`src/rtl/inst_fetch_ctrl_pkg.sv`:
```
// Shared types and constants for the instruction fetch controller and its ROM.
// Default address/instruction widths match the instruction ROM.
package inst_fetch_ctrl_pkg;

    typedef enum logic [1:0] {
        ST_IDLE = 2'd0,
        ST_RUN  = 2'd1,
        ST_HALT = 2'd2
    } fetch_state_e;

    localparam int A_DEF  = 8;
    localparam int W_DEF  = 9;
    localparam int CW_DEF = 16;

    localparam logic [W_DEF-1:0] HALT_OP = {W_DEF{1'b1}};

endpackage

```
`src/rtl/inst_fetch_ctrl_sat_counter.sv`:
```
// Saturating up-counter with synchronous clear; clear has priority over enable.
module inst_fetch_ctrl_sat_counter #(
    parameter int CW = 16
) (
    input  logic          clk,
    input  logic          rst_n,
    input  logic          i_clr,
    input  logic          i_en,
    output logic [CW-1:0] o_count
);

    logic [CW-1:0] r_count;

    // Count register: clear, then increment unless already at the top value.
    always_ff @(posedge clk or negedge rst_n) begin
        if (!rst_n) begin
            r_count <= {CW{1'b0}};
        end else if (i_clr) begin
            r_count <= {CW{1'b0}};
        end else if (i_en && (r_count != {CW{1'b1}})) begin
            r_count <= r_count + {{(CW-1){1'b0}}, 1'b1};
        end else begin
            r_count <= r_count;
        end
    end

    assign o_count = r_count;

endmodule

```
`src/rtl/inst_fetch_ctrl.sv`:
```
// Program counter and fetch sequencer for a combinational instruction ROM:
// run control, branch redirect, halt-on-all-ones and a run-cycle counter.
module inst_fetch_ctrl
    import inst_fetch_ctrl_pkg::*;
#(
    parameter int A  = A_DEF,
    parameter int W  = W_DEF,
    parameter int CW = CW_DEF
) (
    input  logic          Clk,
    input  logic          Reset_n,
    input  logic          Start,
    input  logic [A-1:0]  StartAddr,
    input  logic          Abort,
    input  logic          Stall,
    input  logic          BranchTaken,
    input  logic          BranchAbs,
    input  logic [A-1:0]  Target,
    input  logic [W-1:0]  InstIn,
    output logic [A-1:0]  InstAddress,
    output logic          InstValid,
    output logic          Running,
    output logic          Done,
    output logic [CW-1:0] CycleCount
);

    localparam logic [W-1:0] L_HALT_OP = {W{1'b1}};

    fetch_state_e r_state;
    fetch_state_e w_state_nxt;
    logic [A-1:0] r_pc;
    logic [A-1:0] w_pc_nxt;
    logic         r_running;
    logic         r_done;
    logic         w_cnt_clr;
    logic         w_cnt_en;

    // Next-state and next-PC selection; Abort outranks everything, Stall masks halt and branch.
    always_comb begin
        w_state_nxt = r_state;
        w_pc_nxt    = r_pc;
        w_cnt_clr   = 1'b0;
        case (r_state)
            ST_IDLE: begin
                if (Start) begin
                    w_state_nxt = ST_RUN;
                    w_pc_nxt    = StartAddr;
                    w_cnt_clr   = 1'b1;
                end else begin
                    w_state_nxt = ST_IDLE;
                end
            end
            ST_RUN: begin
                if (Abort) begin
                    w_state_nxt = ST_IDLE;
                    w_pc_nxt    = {A{1'b0}};
                end else if (Stall) begin
                    w_pc_nxt    = r_pc;
                end else if (InstIn == L_HALT_OP) begin
                    w_state_nxt = ST_HALT;
                end else if (BranchTaken) begin
                    w_pc_nxt = BranchAbs ? Target : (r_pc + Target);
                end else begin
                    w_pc_nxt = r_pc + {{(A-1){1'b0}}, 1'b1};
                end
            end
            ST_HALT: begin
                if (Abort) begin
                    w_state_nxt = ST_IDLE;
                    w_pc_nxt    = {A{1'b0}};
                end else if (Start) begin
                    w_state_nxt = ST_RUN;
                    w_pc_nxt    = StartAddr;
                    w_cnt_clr   = 1'b1;
                end else begin
                    w_state_nxt = ST_HALT;
                end
            end
            default: begin
                w_state_nxt = ST_IDLE;
                w_pc_nxt    = {A{1'b0}};
            end
        endcase
    end

    // State, PC and status flags; flags are registered from the next state so they track r_state.
    always_ff @(posedge Clk or negedge Reset_n) begin
        if (!Reset_n) begin
            r_state   <= ST_IDLE;
            r_pc      <= {A{1'b0}};
            r_running <= 1'b0;
            r_done    <= 1'b0;
        end else begin
            r_state   <= w_state_nxt;
            r_pc      <= w_pc_nxt;
            r_running <= (w_state_nxt == ST_RUN);
            r_done    <= (w_state_nxt == ST_HALT);
        end
    end

    assign w_cnt_en = (r_state == ST_RUN);

    inst_fetch_ctrl_sat_counter #(
        .CW (CW)
    ) u_cycle_cnt (
        .clk     (Clk),
        .rst_n   (Reset_n),
        .i_clr   (w_cnt_clr),
        .i_en    (w_cnt_en),
        .o_count (CycleCount)
    );

    assign InstAddress = r_pc;
    assign InstValid   = r_running;
    assign Running     = r_running;
    assign Done        = r_done;

endmodule

```
`config.mk`:
```
export PLATFORM = ihp-sg13g2
export DESIGN_NAME = inst_fetch_ctrl
export DESIGN_NICKNAME = d
export VERILOG_FILES = /design/src/rtl/inst_fetch_ctrl_pkg.sv /design/src/rtl/inst_fetch_ctrl_sat_counter.sv /design/src/rtl/inst_fetch_ctrl.sv
export SDC_FILE = /design/constraint.sdc
export NUM_CORES = 1
export LEC_CHECK = 0
export BUFFER_PORTS_ARGS = -buffer_cell sg13g2_buf_1
export CAP_MARGIN = 20
export CORE_MARGIN = 20
export CORE_UTILIZATION = 55
export DETAILED_ROUTE_END_ITERATION = 16
export HOLD_SLACK_MARGIN = 0.05
export PLACE_DENSITY_LB_ADDON = 0.08
export SLEW_MARGIN = 20
export SYNTH_ARGS = -nofsm -noshare
export SYNTH_HDL_FRONTEND = slang
export SYNTH_SLANG_ARGS = --single-unit
```
`constraint.sdc`:
```
create_clock -name Clk -period 2.4 [get_ports Clk]
set_input_delay 0.12 -clock Clk [delete_from_list [all_inputs] [get_ports Clk]]
set_output_delay 0.12 -clock Clk [all_outputs]
set_load 0.02 [all_outputs]
```
`ihp-sg13g2_excerpts/config.mk`:
```
# Excerpt of ihp-sg13g2/config.mk
# The design's config.mk overrides what is set with ?=.
export DONT_USE_CELLS += \
sg13g2_lgcp_1 \
sg13g2_sighold \
sg13g2_slgcp_1 \
sg13g2_dfrbp_2
export IO_PLACER_V ?= Metal2
export IO_PLACER_H ?= Metal3
export MIN_ROUTING_LAYER    ?= Metal2
export MAX_ROUTING_LAYER    ?= Metal5
```
`ihp-sg13g2_excerpts/tech.lef`:
```
# Excerpt of ihp-sg13g2/lef/sg13g2_tech.lef
LAYER Metal1
  TYPE ROUTING ;
  DIRECTION HORIZONTAL ;
  PITCH 0.42 ;
  WIDTH 0.16 ;
END Metal1
LAYER Metal2
  TYPE ROUTING ;
  DIRECTION VERTICAL ;
  PITCH 0.48 ;
  WIDTH 0.20 ;
END Metal2
LAYER Metal3
  TYPE ROUTING ;
  DIRECTION HORIZONTAL ;
  PITCH 0.42 ;
  WIDTH 0.20 ;
END Metal3
LAYER Metal4
  TYPE ROUTING ;
  DIRECTION VERTICAL ;
  PITCH 0.48 ;
  WIDTH 0.20 ;
END Metal4
LAYER Metal5
  TYPE ROUTING ;
  DIRECTION HORIZONTAL ;
  PITCH 0.42 ;
  WIDTH 0.20 ;
END Metal5
# Excerpt of ihp-sg13g2/lef/sg13g2_stdcell.lef
SITE CoreSite
  CLASS CORE ;
  SIZE 0.48 BY 3.78 ;
END CoreSite
```
`ihp-sg13g2_excerpts/setRC.tcl`:
```
# Excerpt of ihp-sg13g2/setRC.tcl
# Resistance in kohm and capacitance in pF, per um of wire. Final timing uses extracted values instead.
set_layer_rc -layer Metal2 -resistance 2.53519E-03 -capacitance 1.69121E-04
set_layer_rc -layer Metal3 -resistance 1.54329E-03 -capacitance 1.82832E-04
set_layer_rc -layer Metal4 -resistance 6.31424E-04 -capacitance 1.66454E-04
set_layer_rc -layer Metal5 -resistance 6.84051E-04 -capacitance 8.57431E-05
set_wire_rc -signal -resistance 2.07259E-03 -capacitance 1.73072E-04
set_wire_rc -clock -resistance 2.48603E-03 -capacitance 1.44812E-04
```
`ihp-sg13g2_excerpts/cells.lib`:
```
/* Parts of the Liberty data used for synthesis and timing (excerpt, values as in the source). It
   holds, for a selection of cell families, the type with the most instances after synthesis (run
   1). It also covers part of the worst setup path after layout (run 1). Some of that path's arcs
   have their delay table, with only the index points near the path's slews and loads. Of an arc's
   conditions, only those that set its delay on the path are kept. Everything else is left out. */
/* ihp-sg13g2/lib/sg13g2_stdcell_typ_1p20V_25C.lib */
library (sg13g2_stdcell_typ_1p20V_25C) {
  delay_model : table_lookup;
  capacitive_load_unit (1,pf);
  leakage_power_unit : "1pW";
  time_unit : "1ns";
  voltage_unit : "1V";
  nom_temperature : 25;
  nom_voltage : 1.2;
  operating_conditions (sg13g2_stdcell_typ_1p20V_25C) {
    process : 1;
    temperature : 25;
    voltage : 1.2;
  }
  lu_table_template (TIMING_DELAY_7x7ds1) {
    variable_1 : input_net_transition;
    variable_2 : total_output_net_capacitance;
  }
  cell (sg13g2_a221oi_1) {
    area : 14.5152;
    pin (Y) {
      direction : "output";
      function : "!((A1*A2)+(B1*B2)+C1)";
      max_capacitance : 0.3;
      timing () {
        related_pin : "B2";
        timing_sense : negative_unate;
        timing_type : combinational;
        when : "(A1 * !A2 * B1 * !C1)";
        cell_fall (TIMING_DELAY_7x7ds1) {
          index_1 ("0.0186, 0.0966, 0.174");
          index_2 ("0.001, 0.0234");
          values ( \
            "0.0498867, 0.144557", \
            "0.0800068, 0.18212", \
            "0.100425, 0.214726" \
          );
        }
      }
    }
    pin (A1) {
      direction : "input";
      capacitance : 0.00296655;
    }
    pin (A2) {
      direction : "input";
      capacitance : 0.00300247;
    }
    pin (B1) {
      direction : "input";
      capacitance : 0.00292453;
    }
    pin (B2) {
      direction : "input";
      capacitance : 0.00302059;
    }
    pin (C1) {
      direction : "input";
      capacitance : 0.0028559;
    }
  }
  cell (sg13g2_buf_1) {
    area : 7.2576;
    pin (X) {
      direction : "output";
      function : "A";
      max_capacitance : 0.3;
      timing () {
        related_pin : "A";
        timing_sense : positive_unate;
        timing_type : combinational;
        cell_rise (TIMING_DELAY_7x7ds1) {
          index_1 ("0.0186, 0.0966, 0.174");
          index_2 ("0.0234, 0.039, 0.0648");
          values ( \
            "0.115315, 0.158891, 0.230819", \
            "0.149228, 0.192875, 0.26469", \
            "0.170779, 0.214343, 0.286279" \
          );
        }
      }
    }
    pin (A) {
      direction : "input";
      capacitance : 0.00226339;
    }
  }
  cell (sg13g2_dfrbpq_1) {
    area : 48.9888;
    cell_leakage_power : 510.516;
    pin (Q) {
      direction : "output";
      function : "IQ";
      max_capacitance : 0.3;
      timing () {
        related_pin : "CLK";
        timing_sense : non_unate;
        timing_type : rising_edge;
        cell_rise (TIMING_DELAY_7x7ds1) {
          index_1 ("0.0186, 0.0966");
          index_2 ("0.001, 0.0234, 0.039, 0.0648");
          values ( \
            "0.156312, 0.221556, 0.264872, 0.336742", \
            "0.193883, 0.259702, 0.303134, 0.374646" \
          );
        }
      }
    }
    pin (CLK) {
      direction : "input";
      capacitance : 0.00276968;
    }
    pin (D) {
      direction : "input";
      capacitance : 0.00141962;
    }
    pin (RESET_B) {
      direction : "input";
      capacitance : 0.00508666;
    }
    ff (IQ,IQN) {
      clear : "RESET_B'";
      clocked_on : "CLK";
      next_state : "D";
    }
  }
  cell (sg13g2_mux2_1) {
    area : 18.144;
    pin (X) {
      direction : "output";
      function : "(!S*A0)+(S*A1)";
      max_capacitance : 0.3;
      timing () {
        related_pin : "S";
        timing_sense : negative_unate;
        timing_type : combinational;
        when : "(A0 * !A1)";
        cell_fall (TIMING_DELAY_7x7ds1) {
          index_1 ("0.0966, 0.174, 0.3294");
          index_2 ("0.001, 0.0234");
          values ( \
            "0.171992, 0.237997", \
            "0.193266, 0.259153", \
            "0.223782, 0.289763" \
          );
        }
      }
    }
    pin (A0) {
      direction : "input";
      capacitance : 0.00278055;
    }
    pin (A1) {
      direction : "input";
      capacitance : 0.00288461;
    }
    pin (S) {
      direction : "input";
      capacitance : 0.00505031;
    }
  }
  cell (sg13g2_nor2_1) {
    area : 7.2576;
    cell_leakage_power : 82.9235;
    pin (Y) {
      direction : "output";
      function : "!(A+B)";
      max_capacitance : 0.3;
    }
    pin (A) {
      direction : "input";
      capacitance : 0.00304068;
    }
    pin (B) {
      direction : "input";
      capacitance : 0.00291906;
    }
  }
  cell (sg13g2_o21ai_1) {
    area : 9.072;
    cell_leakage_power : 126.64;
    pin (Y) {
      direction : "output";
      function : "!((A1+A2)*B1)";
      max_capacitance : 0.3;
      timing () {
        related_pin : "A1";
        timing_sense : negative_unate;
        timing_type : combinational;
        cell_rise (TIMING_DELAY_7x7ds1) {
          index_1 ("0.0186, 0.0966, 0.174");
          index_2 ("0.001, 0.0234");
          values ( \
            "0.0668415, 0.223627", \
            "0.0953483, 0.256032", \
            "0.113884, 0.283765" \
          );
        }
      }
    }
    pin (A1) {
      direction : "input";
      capacitance : 0.00337155;
    }
    pin (A2) {
      direction : "input";
      capacitance : 0.0033406;
    }
    pin (B1) {
      direction : "input";
      capacitance : 0.00320963;
    }
  }
}
```
Yosys cells after proc, flatten, opt, wreduce, memory -nomap -nowiden
Cells that the tools add are included.
{"block": "word_totals", "latch_bits": 0, "mem_bits_rw": 0, "romBits": 0, "word_cells": 40, "mem_count": 0, "output_inout_bits": 27, "reg_bits": 28}
{"block": "op_classes", "n_eq_ne": 8, "mux": 20, "n_div": 0, "n_mul": 0, "reduce_logical": 4, "n_bitwise": 0, "order_cmp": 0, "shift": 0, "add_sub_neg": 3}
{"operator": "$mux 8", "count": 7}
{"operator": "$mux 16", "count": 2}
{"operator": "$pmux 8 s3", "count": 1}
{"operator": "$add 16x1->16 const B", "count": 1}
{"operator": "$ne 16x16->1 const B", "count": 1}
{"operator": "$mux 2", "count": 5}
{"operator": "$eq 9x9->1 const B", "count": 1}
{"operator": "$add 8x1->8 const B", "count": 1}
{"operator": "$add 8x8->8", "count": 1}
{"operator": "$ne 3x3->1 const B", "count": 2}
{"operator": "$pmux 2 s3", "count": 1}
{"operator": "$eq 2x1->1 const B", "count": 2}
{"operator": "$eq 2x2->1 const B", "count": 2}
{"operator": "$mux 1", "count": 3}
{"operator": "$logic_not 2->1", "count": 1}
{"operator": "$pmux 1 s2", "count": 1}
{"operator": "$reduce_and 2->1", "count": 1}
{"operator": "$reduce_bool 2->1", "count": 1}
{"operator": "$logic_and 1x1->1", "count": 1}

Longest topological paths before layout
Gate-level depths: netlist (run 1).
{"block": "logic_depth", "ltp_word": 7, "ltp_mapped": 8, "ltp_nobuf": 7}

Cells and area by module
A second synthesis (run 1) with hierarchy kept.
{"block": "unflattened", "cells_unflattened": 265, "area_unflattened_um2": 3642.8}
{"module": "inst_fetch_ctrl", "seq_area_each_um2": 489.9, "cells_per_inst": 176, "instances": 1, "area_each_um2": 2176.8}
{"module": "inst_fetch_ctrl_sat_counter", "seq_area_each_um2": 783.8, "cells_per_inst": 89, "instances": 1, "area_each_um2": 1466.0}

Least setup slack after synthesis (run 1)
Ideal clock, no wire load.
{"block": "synth_timing", "kind": "reg-to-reg", "from": "register r_pc[1] (netlist: InstAddress[1])", "to": "register r_pc[7] (netlist: InstAddress[7])", "arrival_ns": 1.200, "setup_ns": 0.118, "stages_incl_launch_ff": 9, "path_slack_ns": 1.082, "cell_sequence": "dfrbpq_1 -> buf_8 -> a21o_1 -> a221oi_1 -> o21ai_1 -> and3_2 -> a21oi_2 -> o21ai_1 -> mux2_1"}
{"block": "synth_via", "elab_chain_len": 7}
{"element": "from (decl)", "line": "inst_fetch_ctrl.sv:31", "rtl": "logic [A-1:0] r_pc;"}
{"element": "from (signal assigned)", "line": "inst_fetch_ctrl.sv:90", "rtl": "r_pc <= {A{1'b0}};"}
{"element": "from (signal assigned)", "line": "inst_fetch_ctrl.sv:95", "rtl": "r_pc <= w_pc_nxt;"}
{"element": "$add 8x8->8", "line": "inst_fetch_ctrl.sv:62", "rtl": "w_pc_nxt = BranchAbs ? Target : (r_pc + Target);"}
{"element": "$mux 8", "line": "inst_fetch_ctrl.sv:62"}
{"element": "$mux 8 (*)", "line": "inst_fetch_ctrl.sv:61", "rtl": "end else if (BranchTaken) begin"}
{"element": "$mux 8 (*)", "line": "inst_fetch_ctrl.sv:59", "rtl": "end else if (InstIn == L_HALT_OP) begin"}
{"element": "$mux 8 (*)", "line": "inst_fetch_ctrl.sv:57", "rtl": "end else if (Stall) begin"}
{"element": "$mux 8 (*)", "line": "inst_fetch_ctrl.sv:54", "rtl": "if (Abort) begin"}
{"element": "$pmux 8 s3 (*)", "line": "inst_fetch_ctrl.sv:43", "rtl": "case (r_state)"}
Every way passes the cells marked *; elsewhere a longest branch is shown, timed or not. The select of a mux whose other input is x is not followed.
A chain may end at the register's enable or synchronous reset.

Worst setup path in the final report (run 1)
{"block": "layout_timing", "from": "register r_pc[0] (netlist: InstAddress[0])", "to": "register r_pc[7] (netlist: InstAddress[7])"}
Same word-level chain as after synthesis.

The excerpt's cells in the synthesized netlist (run 1)
{"lib_cell": "nor2_1", "count": 37, "area_um2": 268.5}
{"lib_cell": "dfrbpq_1", "count": 26, "area_um2": 1273.7}
{"lib_cell": "o21ai_1", "count": 22, "area_um2": 199.6}
{"lib_cell": "buf_1", "count": 11, "area_um2": 79.8}
{"lib_cell": "a221oi_1", "count": 5, "area_um2": 72.6}
{"lib_cell": "mux2_1", "count": 3, "area_um2": 54.4}
{"lib_cell": "types not in the excerpt (24)", "count": 147, "area_um2": 1534.6}
{"lib_cell": "all cells", "count": 251, "area_um2": 3483.3}

Cell delays on the worst setup path of the routed design (run 1)
With extracted wires. A load is pins plus wire; the timer also models wire resistance, so a delay can differ from the table's value at that load.
{"block": "layout_launch", "kind": "reg-to-reg", "launch_clk_at_ns": 0.1878}
{"lib_cell": "dfrbpq_1", "pins": "CLK->Q", "edge_in_out": "rise->rise", "wire_delay_in_ns": 0.0000, "input_slew_ns": 0.0452, "load_pF": 0.0270, "arc_delay_ns": 0.2444, "t_out_ns": 0.4322}
{"lib_cell": "buf_1", "pins": "A->X", "edge_in_out": "rise->rise", "wire_delay_in_ns": 0.0001, "input_slew_ns": 0.1151, "load_pF": 0.0301, "arc_delay_ns": 0.1731, "t_out_ns": 0.6054}
{"lib_cell": "a21o_1", "pins": "A1->X", "edge_in_out": "rise->rise", "wire_delay_in_ns": 0.0001, "input_slew_ns": 0.1288, "load_pF": 0.0134, "arc_delay_ns": 0.1667, "t_out_ns": 0.7721}
{"lib_cell": "a221oi_1", "pins": "B2->Y", "edge_in_out": "rise->fall", "wire_delay_in_ns": 0.0002, "input_slew_ns": 0.0681, "load_pF": 0.0204, "arc_delay_ns": 0.1552, "t_out_ns": 0.9274}
{"lib_cell": "o21ai_1", "pins": "A1->Y", "edge_in_out": "fall->rise", "wire_delay_in_ns": 0.0002, "input_slew_ns": 0.1690, "load_pF": 0.0076, "arc_delay_ns": 0.1628, "t_out_ns": 1.0905}
{"lib_cell": "and3_2", "pins": "B->X", "edge_in_out": "rise->rise", "wire_delay_in_ns": 0.0000, "input_slew_ns": 0.1230, "load_pF": 0.0156, "arc_delay_ns": 0.1910, "t_out_ns": 1.2815}
{"lib_cell": "a21oi_2", "pins": "A2->Y", "edge_in_out": "rise->fall", "wire_delay_in_ns": 0.0001, "input_slew_ns": 0.0578, "load_pF": 0.0043, "arc_delay_ns": 0.0622, "t_out_ns": 1.3438}
{"lib_cell": "o21ai_1", "pins": "A2->Y", "edge_in_out": "fall->rise", "wire_delay_in_ns": 0.0000, "input_slew_ns": 0.0448, "load_pF": 0.0062, "arc_delay_ns": 0.1052, "t_out_ns": 1.4491}
{"lib_cell": "mux2_1", "pins": "S->X", "edge_in_out": "rise->fall", "wire_delay_in_ns": 0.0000, "input_slew_ns": 0.0969, "load_pF": 0.0018, "arc_delay_ns": 0.1745, "t_out_ns": 1.6236}
{"block": "layout_path_end", "arrival_ns": 1.6236, "required_ns": 2.4790, "path_slack_ns": 0.8554}

==> PnR_summary.wiki, run 1 <==
{| class="wikitable"
! Metric !! Value
|-
| Horizontal extent of the die || 120 µm
|-
| Diode insertion count for antenna repair || 0
|-
| Cells taking the most area after synthesis || sg13g2_dfrbpq_1, sg13g2_nor2_1, sg13g2_xor2_1
|-
| First-pass detailed-route iteration total || 4
|-
| Detailed-routed wire length on Metal4 || 110 µm
|-
| Placed Instances || 311
|-
| RePlAce Congestion || 0.574
|-
| Number of warnings printed during yosys synthesis || 1
|-
| Critical Path, Cell by Cell || buf_1 > a21o_1 > a221oi_1 > o21ai_1 > and3_2 > a21oi_2 > o21ai_1 > mux2_1
|-
| Overall global routing resource usage || 6.93%
|-
| Pwr Density || 296 nW/µm²
|-
| Number of sinks on the clock net || 26
|-
| DRT Metal2 WL || 3.62 mm
|-
| Startpoint-to-endpoint class of the critical path || reg -> reg
|-
| Cells on worst reg2reg path || 8
|-
| Die extent in y || 120 µm
|-
| Later-pin clock latency in the skew report || 0.19 ns
|-
| Final-report setup violation count || 0
|-
| Most common cell on crit path || sg13g2_o21ai_1
|-
| Number of buffers added to fix hold violations after cts || 0
|-
| Yosys top cell area share || 36.6%
|-
| Final Cycle Share || 64.4%
|-
| Filler-free cell count of the finished design || 318
|-
| Wire length of the first global-routing pass || 11.3 mm
|-
| Routed wire length per instance || 22.1 µm
|-
| Transition time of the tightest slew-check pin || 0.324 ns
|-
| RSZ-0062 raised after global routing || false
|-
| Worst hold-check slack || 0.0940 ns
|-
| Total wire length after detailed routing || 7.03 mm
|-
| Via count || 1891
|-
| Initial core utilization || 58.2%
|-
| Well-Tap Cells || 0
|-
| Number of antenna violations at the first check in global routing || 0
|-
| Most instantiated flip-flop cell in the synthesis netlist || sg13g2_dfrbpq_1
|-
| Total number of nets in the final design || 350
|-
| Reg clk slew, reported paths || 0.05 ns
|-
| Wire length on Metal3 || 3.30 mm
|-
| Most repeated cell in the gate-level netlist after synthesis || sg13g2_nor2_1
|-
| Maximum clock insertion buffer count || 2
|-
| Post-CTS Setup Inserts || 0
|-
| Total gr overflow || 0
|-
| Floorplan Core Area || 5990 µm²
|-
| Number of failing hold endpoints at the final stage || 0
|-
| Clock root buffer master || sg13g2_buf_4
|-
| Required time worst endpoint || 2.48 ns
|-
| Cell types with the highest counts after synthesis || sg13g2_nor2_1, sg13g2_dfrbpq_1, sg13g2_o21ai_1
|-
| Pins over their fanout limit || 0
|-
| Largest vdd supply drop || 0.00209 V
|-
| Crit start category || flip-flop
|-
| Post-Route Setup TNS || 0 ns
|-
| Total of cells resized after clock tree synthesis || 0
|-
| Synthesis-stage register bit count || 26
|-
| Standard-cell rows || 20
|-
| Crit-path max FO || 8
|-
| Count of boundary I/O pins || 59
|-
| Maximum number of pins on one net before global-route repair || 9
|-
| Synth-to-layout area growth || 14.0%
|-
| Proportion of synthesized chip area in sequential cells || 36.6%
|-
| Count of cells along the worst hold path || 2
|-
| Final worst slack || 0.855 ns
|-
| CTS H-tree depth || 2
|-
| Final period demand of the worst path || 1.54 ns
|-
| Vias in the first global route || 1927
|-
| Routed vias/inst || 5.95
|-
| Class of the worst hold path || in -> reg
|-
| Final number of max-transition violations || 0
|-
| Mapped Cells || 251
|-
| Crit path DAT || 1.62 ns
|-
| Number of buffers inserted during clock tree synthesis || 5
|-
| Yosys cell types || 30
|-
| Synthesized area per cell || 13.9 µm²
|-
| Port Buffers || 58
|-
| Slowest library cell on the worst path || sg13g2_dfrbpq_1
|-
| Net Count, Synth || 283
|-
| Nature of the critical path endpoint || flip-flop
|-
| Number of violations reported at the end of detailed-routing iteration 0 || 38
|-
| Netlist area before placement || 3480 µm²
|-
| Highest cell delay on the worst timing path || 0.24 ns
|-
| Setup clock skew after layout || 0.00195 ns
|-
| Setup Slack @ Placement || 0.876 ns
|-
| Placed wire-length estimate after detailed placement || 5.86 mm
|-
| Die Outline Area || 14300 µm²
|-
| Worst max-slew margin expressed relative to the limit || 87.1%
|-
| Final-layout fill cell count || 321
|-
| Number of routed nets with antenna violations || 0
|-
| Fraction of final layout cells sized beyond drive strength 1 || 2.83%
|-
| Biggest area consumer among synthesized cells || sg13g2_dfrbpq_1
|-
| Standby leakage power || 142 nW
|-
| Run status || finished clean
|-
| Post-detailed-route DRC marker count || 0
|-
| TritonCTS clock tree || built
|-
| Upper clock frequency limit || 0.647 GHz
|-
| Maximum Capacitance Violations || 0
|}
==> cells in the final DEF (no fill, tap or decap), types with 2 or more instances in the layout <==
cell and instances:
sg13g2_nand3_1 13, sg13g2_a221oi_1 5, sg13g2_buf_4 5, sg13g2_a21o_1 6, sg13g2_buf_1 74, sg13g2_nand4_1 5
sg13g2_and3_1 2, sg13g2_nand2b_1 6, sg13g2_a21oi_1 16, sg13g2_nand3b_1 2, sg13g2_xor2_1 16, sg13g2_mux2_1 3
sg13g2_nand2_1 21, sg13g2_dfrbpq_1 26, sg13g2_xnor2_1 11, sg13g2_nor2b_1 9, sg13g2_inv_1 9, sg13g2_o21ai_1 22
sg13g2_a22oi_1 10, sg13g2_nor3_1 2, sg13g2_or2_1 4, sg13g2_nor2_1 37, sg13g2_and2_1 7, sg13g2_nor4_1 2
==> cells by family after synthesis <==
family          synth area share (%)
xor+xnor                        11.3
flops                           36.6
compound gates                  17.7
mux                             1.56
simple gates                    28.0
buf+inv                         4.90
==> critical path, delay by kind of cell, from the launching register on <==
kind,cells,cell delay [ns]
compound gates,5,0.66
buf+inv,1,0.17
mux,1,0.17
flops,1,0.24
simple gates,1,0.19
==> routing by layer <==
metal | track usage, % | part of all wire, % | up-vias
Metal1 | - | - | 1019
Metal2 | 16.8 | 51 | 838
Metal3 | 11.6 | 47 | 34
Metal4 | 0 | 1.6 | 0
Metal5 | 0 | 0 | -
==> state kept, by name, summed over array words and instances (netlist names) <==
register / count
InstAddress: 8
r_state: 1
u_cycle_cnt.o_count: 16
Done: 1
==> through the flow <==
stage | power, mW | cell area, µm² | util, %
3_3_place_gp | 1.01 | 3890 | 64.9
6_report | 1.17 | 3970 | 66.3
5_1_grt | 1.24 | 3970 | 66.3
4_1_cts | 1.18 | 3970 | 66.3
3_5_place_dp | 1.01 | 3890 | 64.9
2_1_floorplan | 0.929 | 3480 | -
==> path summary, 6_finish.rpt <==
kind                                          from                       to  slack, ns
min in group asynchronous                  Reset_n               r_state[0]       0.24
hold reg to reg            u_cycle_cnt.o_count[15]  u_cycle_cnt.o_count[15]       0.31
max in group asynchronous                  Reset_n           InstAddress[3]       1.61
setup reg to reg                    InstAddress[0]           InstAddress[7]       0.86
setup / recovery                    InstAddress[0]           InstAddress[7]       0.86
hold / removal                               Abort                     Done       0.09
==> report_power, final <==
part	total (mW)	switching, mW	internal [mW]
Clock	0.169	0.0893	0.0795
Sequential	0.697	0.0420	0.655
Combinational	0.309	0.182	0.127
Total	1.17	0.313	0.861
==> area by class of cell <==
| class | count | area [µm²] | share of cell area [%] |
|---|---|---|---|
| Multi-Input combinational cell | 204 | 2040 | 51.3 |
| Clock inverter | 2 | 10.9 | 0.274 |
| Timing Repair Buffer | 74 | 537 | 13.5 |
| Clock buffer | 5 | 72.6 | 1.83 |
| Sequential cell | 26 | 1270 | 32.1 |
| Inverter | 7 | 38.1 | 0.959 |
No activity file was read; power rests on OpenSTA's default activity.
==> inputs of run 2 (changes only) <==
- CORE_UTILIZATION: 55 -> 54
- clock period: 2.4 -> 1.6 ns (I/O delays scaled with it)
==> run 2 against run 1 <==
  * Clock power is 50% higher
  * Combinational power rose by 49%
  * Power up 50%
  * Wire length fell by 0.36%
  * Largest cell class unchanged
  * Utilization fell by 0.26 points
  * Sequential power increased by 51%
  * Sequential cell count did not move
  * Worst hold slack worse by 0.011 ns
  * Setup slack got worse by 0.63 ns
  * Fmax up 12%
  * Register-to-register slack got worse by 0.63 ns
==> PnR_summary.wiki, run 2 (synthesized netlist as in run 1, its figures left out) <==
{| class="wikitable"
! Metric !! Value
|-
| Final instance area || 4000 µm² (+0.82%)
|-
| Clock network fraction of total power || 14.3% (about the same)
|-
| TritonCTS clock tree || built
|-
| First-pass detailed-route iteration total || 4 (unchanged)
|-
| Vias in the first global route || 1842 (-4.4%)
|-
| Maximum Capacitance Violations || 0 (unchanged)
|-
| Final-layout fill cell count || 331 (+3.1%)
|-
| Worst max-slew margin expressed relative to the limit || 88.2% (+1.1 points)
|-
| Well-Tap Cells || 0 (unchanged)
|-
| Fraction of final layout cells sized beyond drive strength 1 || 3.12% (+0.29 points)
|-
| Wire length on Metal3 || 2.85 mm (-14%)
|-
| Overall global routing resource usage || 6.87% (-0.065 points)
|-
| Commonest non-fill, non-tap cell in the layout || sg13g2_buf_1
|-
| Post-detailed-route DRC marker count || 0 (unchanged)
|-
| Later-pin clock latency in the skew report || 0.19 ns (about the same)
|-
| Pins over their fanout limit || 0 (unchanged)
|-
| Crit-path max FO || 6 (-2)
|-
| Fraction of power consumed by sequential logic || 59.6% (+0.3 points)
|-
| Transition time of the tightest slew-check pin || 0.296 ns (-0.0283 ns)
|-
| Count of boundary I/O pins || 59 (unchanged)
|-
| Setup Slack @ Placement || 0.245 ns (-0.631 ns)
|-
| Number of buffers inserted during clock tree synthesis || 5 (unchanged)
|-
| Number of sinks on the clock net || 26 (unchanged)
|-
| Horizontal extent of the die || 120 µm (+0.61%)
|-
| Floorplan Core Area || 6060 µm² (+1.2%)
|-
| Switching power || 0.470 mW (+50%)
|-
| Switching share of power || 26.6% (-0.050 points)
|-
| Commonest cells after routing, fill and taps aside || sg13g2_buf_1, sg13g2_nor2_1, sg13g2_dfrbpq_1
|-
| CTS H-tree depth || 2 (unchanged)
|-
| Maximum number of pins on one net before global-route repair || 9 (unchanged)
|-
| Upper clock frequency limit || 0.725 GHz (+12%)
|-
| Total of cells resized after clock tree synthesis || 0 (unchanged)
|-
| Detailed-routed wire length on Metal4 || 156 µm (+42%)
|-
| Initial core utilization || 57.5% (-0.70 points)
|-
| Setup clock skew after layout || 0.00373 ns (+0.00179 ns)
|-
| Crit path DAT || 1.46 ns (-0.16 ns)
|-
| Maximum clock insertion buffer count || 2 (unchanged)
|-
| Required time worst endpoint || 1.68 ns (-0.80 ns)
|-
| Cell area reported after detailed placement || 3900 µm² (+0.42%)
|-
| Pwr Density || 441 nW/µm² (+49%)
|-
| Core occupancy in the finished layout || 66.1% (-0.26 points)
|-
| Run status || finished clean
|-
| Number of failing hold endpoints at the final stage || 0 (unchanged)
|-
| Share of power burned in combinational logic || 26.0% (-0.3 points)
|-
| Nature of the critical path endpoint || flip-flop
|-
| Number of routed nets with antenna violations || 0 (unchanged)
|-
| Combined buffer and inverter count along the critical path || 0 (-1)
|-
| Slowest library cell on the worst path || sg13g2_dfrbpq_1
|-
| Highest cell delay on the worst timing path || 0.24 ns (about the same)
|-
| Clock root buffer master || sg13g2_buf_4
|-
| Final Cycle Share || 86.2% (+22 points)
|-
| Port Buffers || 58 (unchanged)
|-
| Post-Route Setup TNS || 0 ns (unchanged)
|-
| Crit start category || flip-flop
|-
| Final-report setup violation count || 0 (unchanged)
|-
| DRT Metal2 WL || 4.00 mm (+11%)
|-
| Final number of max-transition violations || 0 (unchanged)
|-
| Standard-cell rows || 20 (unchanged)
|-
| Routed vias/inst || 5.77 (-3.0%)
|-
| Critical Path, Cell by Cell || a21o_1 > a221oi_1 > o21ai_1 > and3_2 > a22oi_1 > nor4_1 > nand2b_1
|-
| Diode insertion count for antenna repair || 0 (unchanged)
|-
| Flip-flop count of the largest register, all copies and words added || 16 (unchanged)
|-
| RSZ-0062 raised after global routing || false
|-
| Via count || 1852 (-2.1%)
|-
| Routed wire length per instance || 21.8 µm (-1.3%)
|-
| Placed wire-length estimate after detailed placement || 5.87 mm (+0.27%)
|-
| Cell Int Power || 1.30 mW (+50%)
|-
| Class of the worst hold path || in -> reg
|-
| Startpoint-to-endpoint class of the critical path || reg -> reg
|-
| Final period demand of the worst path || 1.38 ns (-0.165 ns)
|-
| RePlAce Congestion || 0.488 (-15%)
|-
| Total wire length after detailed routing || 7.01 mm (-0.36%)
|-
| Die Outline Area || 14500 µm² (+1.2%)
|-
| Standby leakage power || 142 nW (about the same)
|-
| Die extent in y || 120 µm (+0.61%)
|-
| Final worst slack || 0.221 ns (-0.635 ns)
|-
| Reg clk slew, reported paths || 0.05 ns (about the same)
|-
| Synth-to-layout area growth || 14.9%
|-
| Total gr overflow || 0 (unchanged)
|-
| Number of violations reported at the end of detailed-routing iteration 0 || 97 (+160%)
|-
| Wire length of the first global-routing pass || 11.2 mm (-0.38%)
|-
| Number of antenna violations at the first check in global routing || 0 (unchanged)
|-
| Post-CTS Setup Inserts || 0 (unchanged)
|-
| Total number of nets in the final design || 353 (+0.86%)
|-
| Delay-heaviest family, CP || compound AO/OA/AOI/OAI gates
|-
| Largest vdd supply drop || 0.00851 V (+310%)
|-
| Highest metal layer used by the detailed router || Metal4
|}
==> run 2: per-stage QoR <==
step / hold WS [ns] / instances / power (mW)
finish: 0.0831 / 321 / 1.77
global route: 0.0882 / 321 / 1.86
CTS: 0.0761 / 321 / 1.78
detailed placement: 0.251 / 313 / 1.53
global placement: 0.250 / 313 / 1.52
floorplan: 0.136 / 251 / 1.39
==> run 2: worst paths after layout <==
check                                        startpoint                       to  slack, ns  depth (start not counted)
worst max-delay path                     InstAddress[0]           InstAddress[6]       0.22                          7
worst min-delay path                              Start  u_cycle_cnt.o_count[14]       0.08                          2
worst max register to register           InstAddress[0]           InstAddress[6]       0.22                          7
worst min register to register  u_cycle_cnt.o_count[15]  u_cycle_cnt.o_count[15]       0.32                          2
max in group asynchronous                       Reset_n           InstAddress[4]       0.99                          3
min in group asynchronous                       Reset_n  u_cycle_cnt.o_count[12]       0.19                          1
==> run 2: final cells by class <==
class,count,area [µm²],area share (%)
Sequential cell,26,1270,31.8
Inverter,7,38.1,0.952
Clock buffer,5,72.6,1.81
Timing Repair Buffer,77,570,14.2
Clock inverter,2,10.9,0.272
Multi-Input combinational cell,204,2040,50.9
==> run 2: repair_timing <==
item,in CTS,in global routing
endpoints found under the setup margin,0,0
endpoints found under the hold margin,1,0
hold buffers,1,0
==> run 2: layer usage <==
metal / global-route usage, % / up-vias
Metal4: 0.100 / 0
Metal1: - / 1027
Metal2: 18.5 / 790
Metal5: 0 / -
Metal3: 9.97 / 35
==> run 2: power by group through the flow <==
stage,clock [mW],sequential [mW],combinational (mW)
finish,0.253,1.05,0.460
global placement,0,1.06,0.457
detailed placement,0,1.06,0.461
CTS,0.262,1.05,0.465
floorplan,0,1.08,0.308
global route,0.283,1.06,0.516
==> inputs of run 3 (changes only) <==
- ABC_AREA: not set -> 1
- CORE_UTILIZATION: 54 -> 53
==> run 3 against run 2 <==
  * Utilization down 1.0 points
  * Power fell by 3.9%
  * Combinational power is 10% lower
  * Sequential power about the same
  * Clock power up 3%
  * Fmax is 3.0% lower
  * Critical path depth rose by 11
  * Largest cell class unchanged
  * Largest power group unchanged
  * Highest routed layer unchanged
==> PnR_summary.wiki, run 3 <==
{| class="wikitable"
! Metric !! Value
|-
| Run status || finished clean
|-
| Post-detailed-route DRC marker count || 0 (unchanged)
|-
| Initial core utilization || 55.8% (-1.7 points)
|-
| Mapped Cells || 264 (+5.2%)
|-
| Placed Instances || 328 (+4.8%)
|-
| Worst reg2reg path startpoint || InstAddress[1]
|-
| Net Count, Synth || 296 (+4.6%)
|-
| Reg clk slew, reported paths || 0.05 ns (about the same)
|-
| Post-Route Setup TNS || 0 ns (unchanged)
|-
| Total gr overflow || 0 (unchanged)
|-
| Synthesis-stage register bit count || 26 (unchanged)
|-
| Setup clock skew after layout || 0.00236 ns (-0.00138 ns)
|-
| Later-pin clock latency in the skew report || 0.19 ns (about the same)
|-
| Worst Hold Launch || Stall
|-
| Count of boundary I/O pins || 59 (unchanged)
|-
| Cells on worst reg2reg path || 18 (+11)
|-
| Port Buffers || 58 (unchanged)
|-
| Class of the worst hold path || in -> reg
|-
| RSZ-0062 raised after global routing || false
|-
| Crit start category || flip-flop
|-
| Number of sinks on the clock net || 26 (unchanged)
|-
| Post-CTS Setup Inserts || 0 (unchanged)
|-
| Maximum number of pins on one net before global-route repair || 9 (unchanged)
|-
| Detailed-routed wire length on Metal4 || 65 µm (-58%)
|-
| First-pass detailed-route iteration total || 4 (unchanged)
|-
| RePlAce Congestion || 0.540 (+10%)
|-
| Pins over their fanout limit || 0 (unchanged)
|-
| Routed wire length per instance || 20.5 µm (-6.2%)
|-
| CTS H-tree depth || 2 (unchanged)
|-
| Filler-free cell count of the finished design || 335 (+4.4%)
|-
| Final period demand of the worst path || 1.42 ns (+0.0430 ns)
|-
| Crit path DAT || 1.50 ns (+0.04 ns)
|-
| Final worst slack || 0.178 ns (-0.0430 ns)
|-
| Synthesized area per cell || 12.7 µm² (-8.8%)
|-
| Total number of nets in the final design || 367 (+4.0%)
|-
| Area occupied by registers || 1280 µm² (+0.28%)
|-
| Flip-flop count of the largest register, all copies and words added || 16 (unchanged)
|-
| Floorplan Core Area || 5990 µm² (-1.2%)
|-
| Die extent in y || 119 µm (-0.76%)
|-
| Number of buffers inserted during clock tree synthesis || 5 (unchanged)
|-
| DRT Metal2 WL || 3.55 mm (-11%)
|-
| Cell area reported after detailed placement || 3810 µm² (-2.5%)
|-
| End point of the worst hold path || Done
|-
| Number of violations reported at the end of detailed-routing iteration 0 || 52 (-46%)
|-
| Final-report setup violation count || 0 (unchanged)
|-
| Count of cells along the worst hold path || 4 (+2)
|-
| Upper clock frequency limit || 0.703 GHz (-3.0%)
|-
| Maximum clock insertion buffer count || 2 (unchanged)
|-
| Clock root buffer master || sg13g2_buf_4
|-
| Overall global routing resource usage || 6.94% (+0.073 points)
|-
| Final number of max-transition violations || 0 (unchanged)
|-
| Worst max-slew margin expressed relative to the limit || 89.4% (+1.2 points)
|-
| Wire length on Metal3 || 3.24 mm (+14%)
|-
| Most instantiated flip-flop cell in the synthesis netlist || sg13g2_dfrbpq_1
|-
| Biggest area consumer among synthesized cells || sg13g2_dfrbpq_1
|-
| Required time worst endpoint || 1.67 ns (about the same)
|-
| Die Outline Area || 14300 µm² (-1.5%)
|-
| Transition time of the tightest slew-check pin || 0.267 ns (-0.0291 ns)
|-
| Worst reg2reg setup slack || 0.18 ns (-0.04 ns)
|-
| Horizontal extent of the die || 119 µm (-0.76%)
|-
| Number of failing hold endpoints at the final stage || 0 (unchanged)
|-
| Standard-cell rows || 20 (unchanged)
|-
| Well-Tap Cells || 0 (unchanged)
|-
| Vias in the first global route || 1871 (+1.6%)
|-
| Final Cycle Share || 88.9% (+2.7 points)
|-
| Wire length of the first global-routing pass || 11.2 mm (unchanged)
|-
| Proportion of synthesized chip area in sequential cells || 38.1% (+1.5 points)
|-
| TritonCTS clock tree || built
|-
| Synth-to-layout area growth || 16.6%
|-
| Reg-to-reg endpoint || InstAddress[7]
|-
| Area of the multi-input gates || 1800 µm² (-12%)
|-
| Final-layout fill cell count || 344 (+3.9%)
|-
| Final instance area || 3900 µm² (-2.7%)
|-
| Startpoint-to-endpoint class of the critical path || reg -> reg
|-
| Setup Slack @ Placement || 0.145 ns (-0.0996 ns)
|-
| Cells taking the most area after synthesis || sg13g2_dfrbpq_1, sg13g2_nand2_1, sg13g2_inv_1
|-
| Number of warnings printed during yosys synthesis || 1 (unchanged)
|-
| Diode insertion count for antenna repair || 0 (unchanged)
|-
| Routed vias/inst || 5.41 (-6.3%)
|-
| Most repeated cell in the gate-level netlist after synthesis || sg13g2_inv_1
|-
| Number of antenna violations at the first check in global routing || 0 (unchanged)
|-
| Yosys cell types || 28 (-6.7%)
|-
| Largest vdd supply drop || 0.00324 V (-62%)
|-
| Fraction of final layout cells sized beyond drive strength 1 || 11.3% (+8.2 points)
|-
| Placed wire-length estimate after detailed placement || 5.68 mm (-3.4%)
|-
| Standby leakage power || 143 nW (+0.88%)
|-
| Number of routed nets with antenna violations || 0 (unchanged)
|-
| Via count || 1811 (-2.2%)
|-
| Commonest cells after routing, fill and taps aside || sg13g2_buf_1, sg13g2_inv_1, sg13g2_nand2_1
|-
| Maximum Capacitance Violations || 0 (unchanged)
|-
| Netlist area before placement || 3340 µm² (-4.1%)
|-
| Commonest non-fill, non-tap cell in the layout || sg13g2_buf_1
|-
| Nature of the critical path endpoint || flip-flop
|-
| Yosys top cell area share || 38.1% (+1.5 points)
|-
| Worst hold-check slack || 0.102 ns (+0.0188 ns)
|-
| Pwr Density || 436 nW/µm² (-1.3%)
|-
| Crit-path max FO || 5 (-1)
|-
| Total wire length after detailed routing || 6.86 mm (-2.1%)
|-
| Cell types with the highest counts after synthesis || sg13g2_inv_1, sg13g2_nand2_1, sg13g2_nor2_1
|}
[run 3: critical path: stages (launching register included)]
cell and delay (ns):
sg13g2_dfrbpq_2 0.24, sg13g2_inv_4 0.04, sg13g2_nand2_2 0.05, sg13g2_a21oi_2 0.08
sg13g2_nand2_2 0.04, sg13g2_nand3_1 0.10, sg13g2_nand2_2 0.06, sg13g2_nand2_2 0.05
sg13g2_nand2_2 0.04, sg13g2_nand2_2 0.05, sg13g2_nand2_2 0.05, sg13g2_nand2_2 0.06
sg13g2_a21oi_1 0.12, sg13g2_nor3_2 0.07, sg13g2_nor2b_2 0.05, sg13g2_nand2_1 0.05
sg13g2_nand2_1 0.05, sg13g2_nand2_2 0.05, sg13g2_a21oi_2 0.06
[run 3: cell families (layout without fill, tap and decap cells)]
group,after synthesis,in the layout,synth area share [%]
and+or+nand+nor,133,133,35.1
DFF,26,26,38.1
buffers and inverters,45,116,7.98
AOI/OAI and AO/OA,53,53,15.8
xor gates and xnor gates,7,7,3.04
[run 3: area by class of cell]
class / instances / area share, %
Clock inverter: 2 / 0.279
Timing Repair Buffer: 69 / 12.9
Inverter: 40 / 5.92
Clock buffer: 5 / 1.86
Multi-Input combinational cell: 193 / 46.3
Sequential cell: 26 / 32.8
[run 3: timing repair]
action | 4_1_cts | 5_1_grt
endpoints found under the setup margin | 0 | 2
hold buffers | 0 | 0
gates resized for setup | 0 | 2
[run 3: per-layer routing]
| layer | share of wire, % | vias up | track usage (%) |
|---|---|---|---|
| Metal2 | 52 | 763 | 17.0 |
| Metal1 | - | 1030 | - |
| Metal3 | 47 | 18 | 11.5 |
| Metal4 | 0.95 | 0 | 0 |
| Metal5 | 0 | - | 0 |
[run 3: through the flow]
step                power, mW  util (%)
floorplan                1.32         -
global placement         1.44      63.6
detailed placement       1.45      63.6
CTS                      1.71      65.0
global route             1.79      65.1
finish                   1.70      65.1
[run 3: worst max-delay path by stage]
stage                   startpoint              to  slack, ns  cells after the start
global route        InstAddress[1]  InstAddress[7]       0.02                     19
CTS                 InstAddress[1]  InstAddress[7]       0.12                     18
detailed placement  InstAddress[1]  InstAddress[7]       0.15                     18
finish              InstAddress[1]  InstAddress[7]       0.18                     18
floorplan           InstAddress[0]  InstAddress[7]       0.21                     18
global placement    InstAddress[1]  InstAddress[7]       0.17                     18
[run 3: where the power goes]
group          internal, mW  switching (mW)
Clock                 0.119           0.141
Sequential            0.972          0.0508
Combinational         0.152           0.262
Total                  1.24           0.454
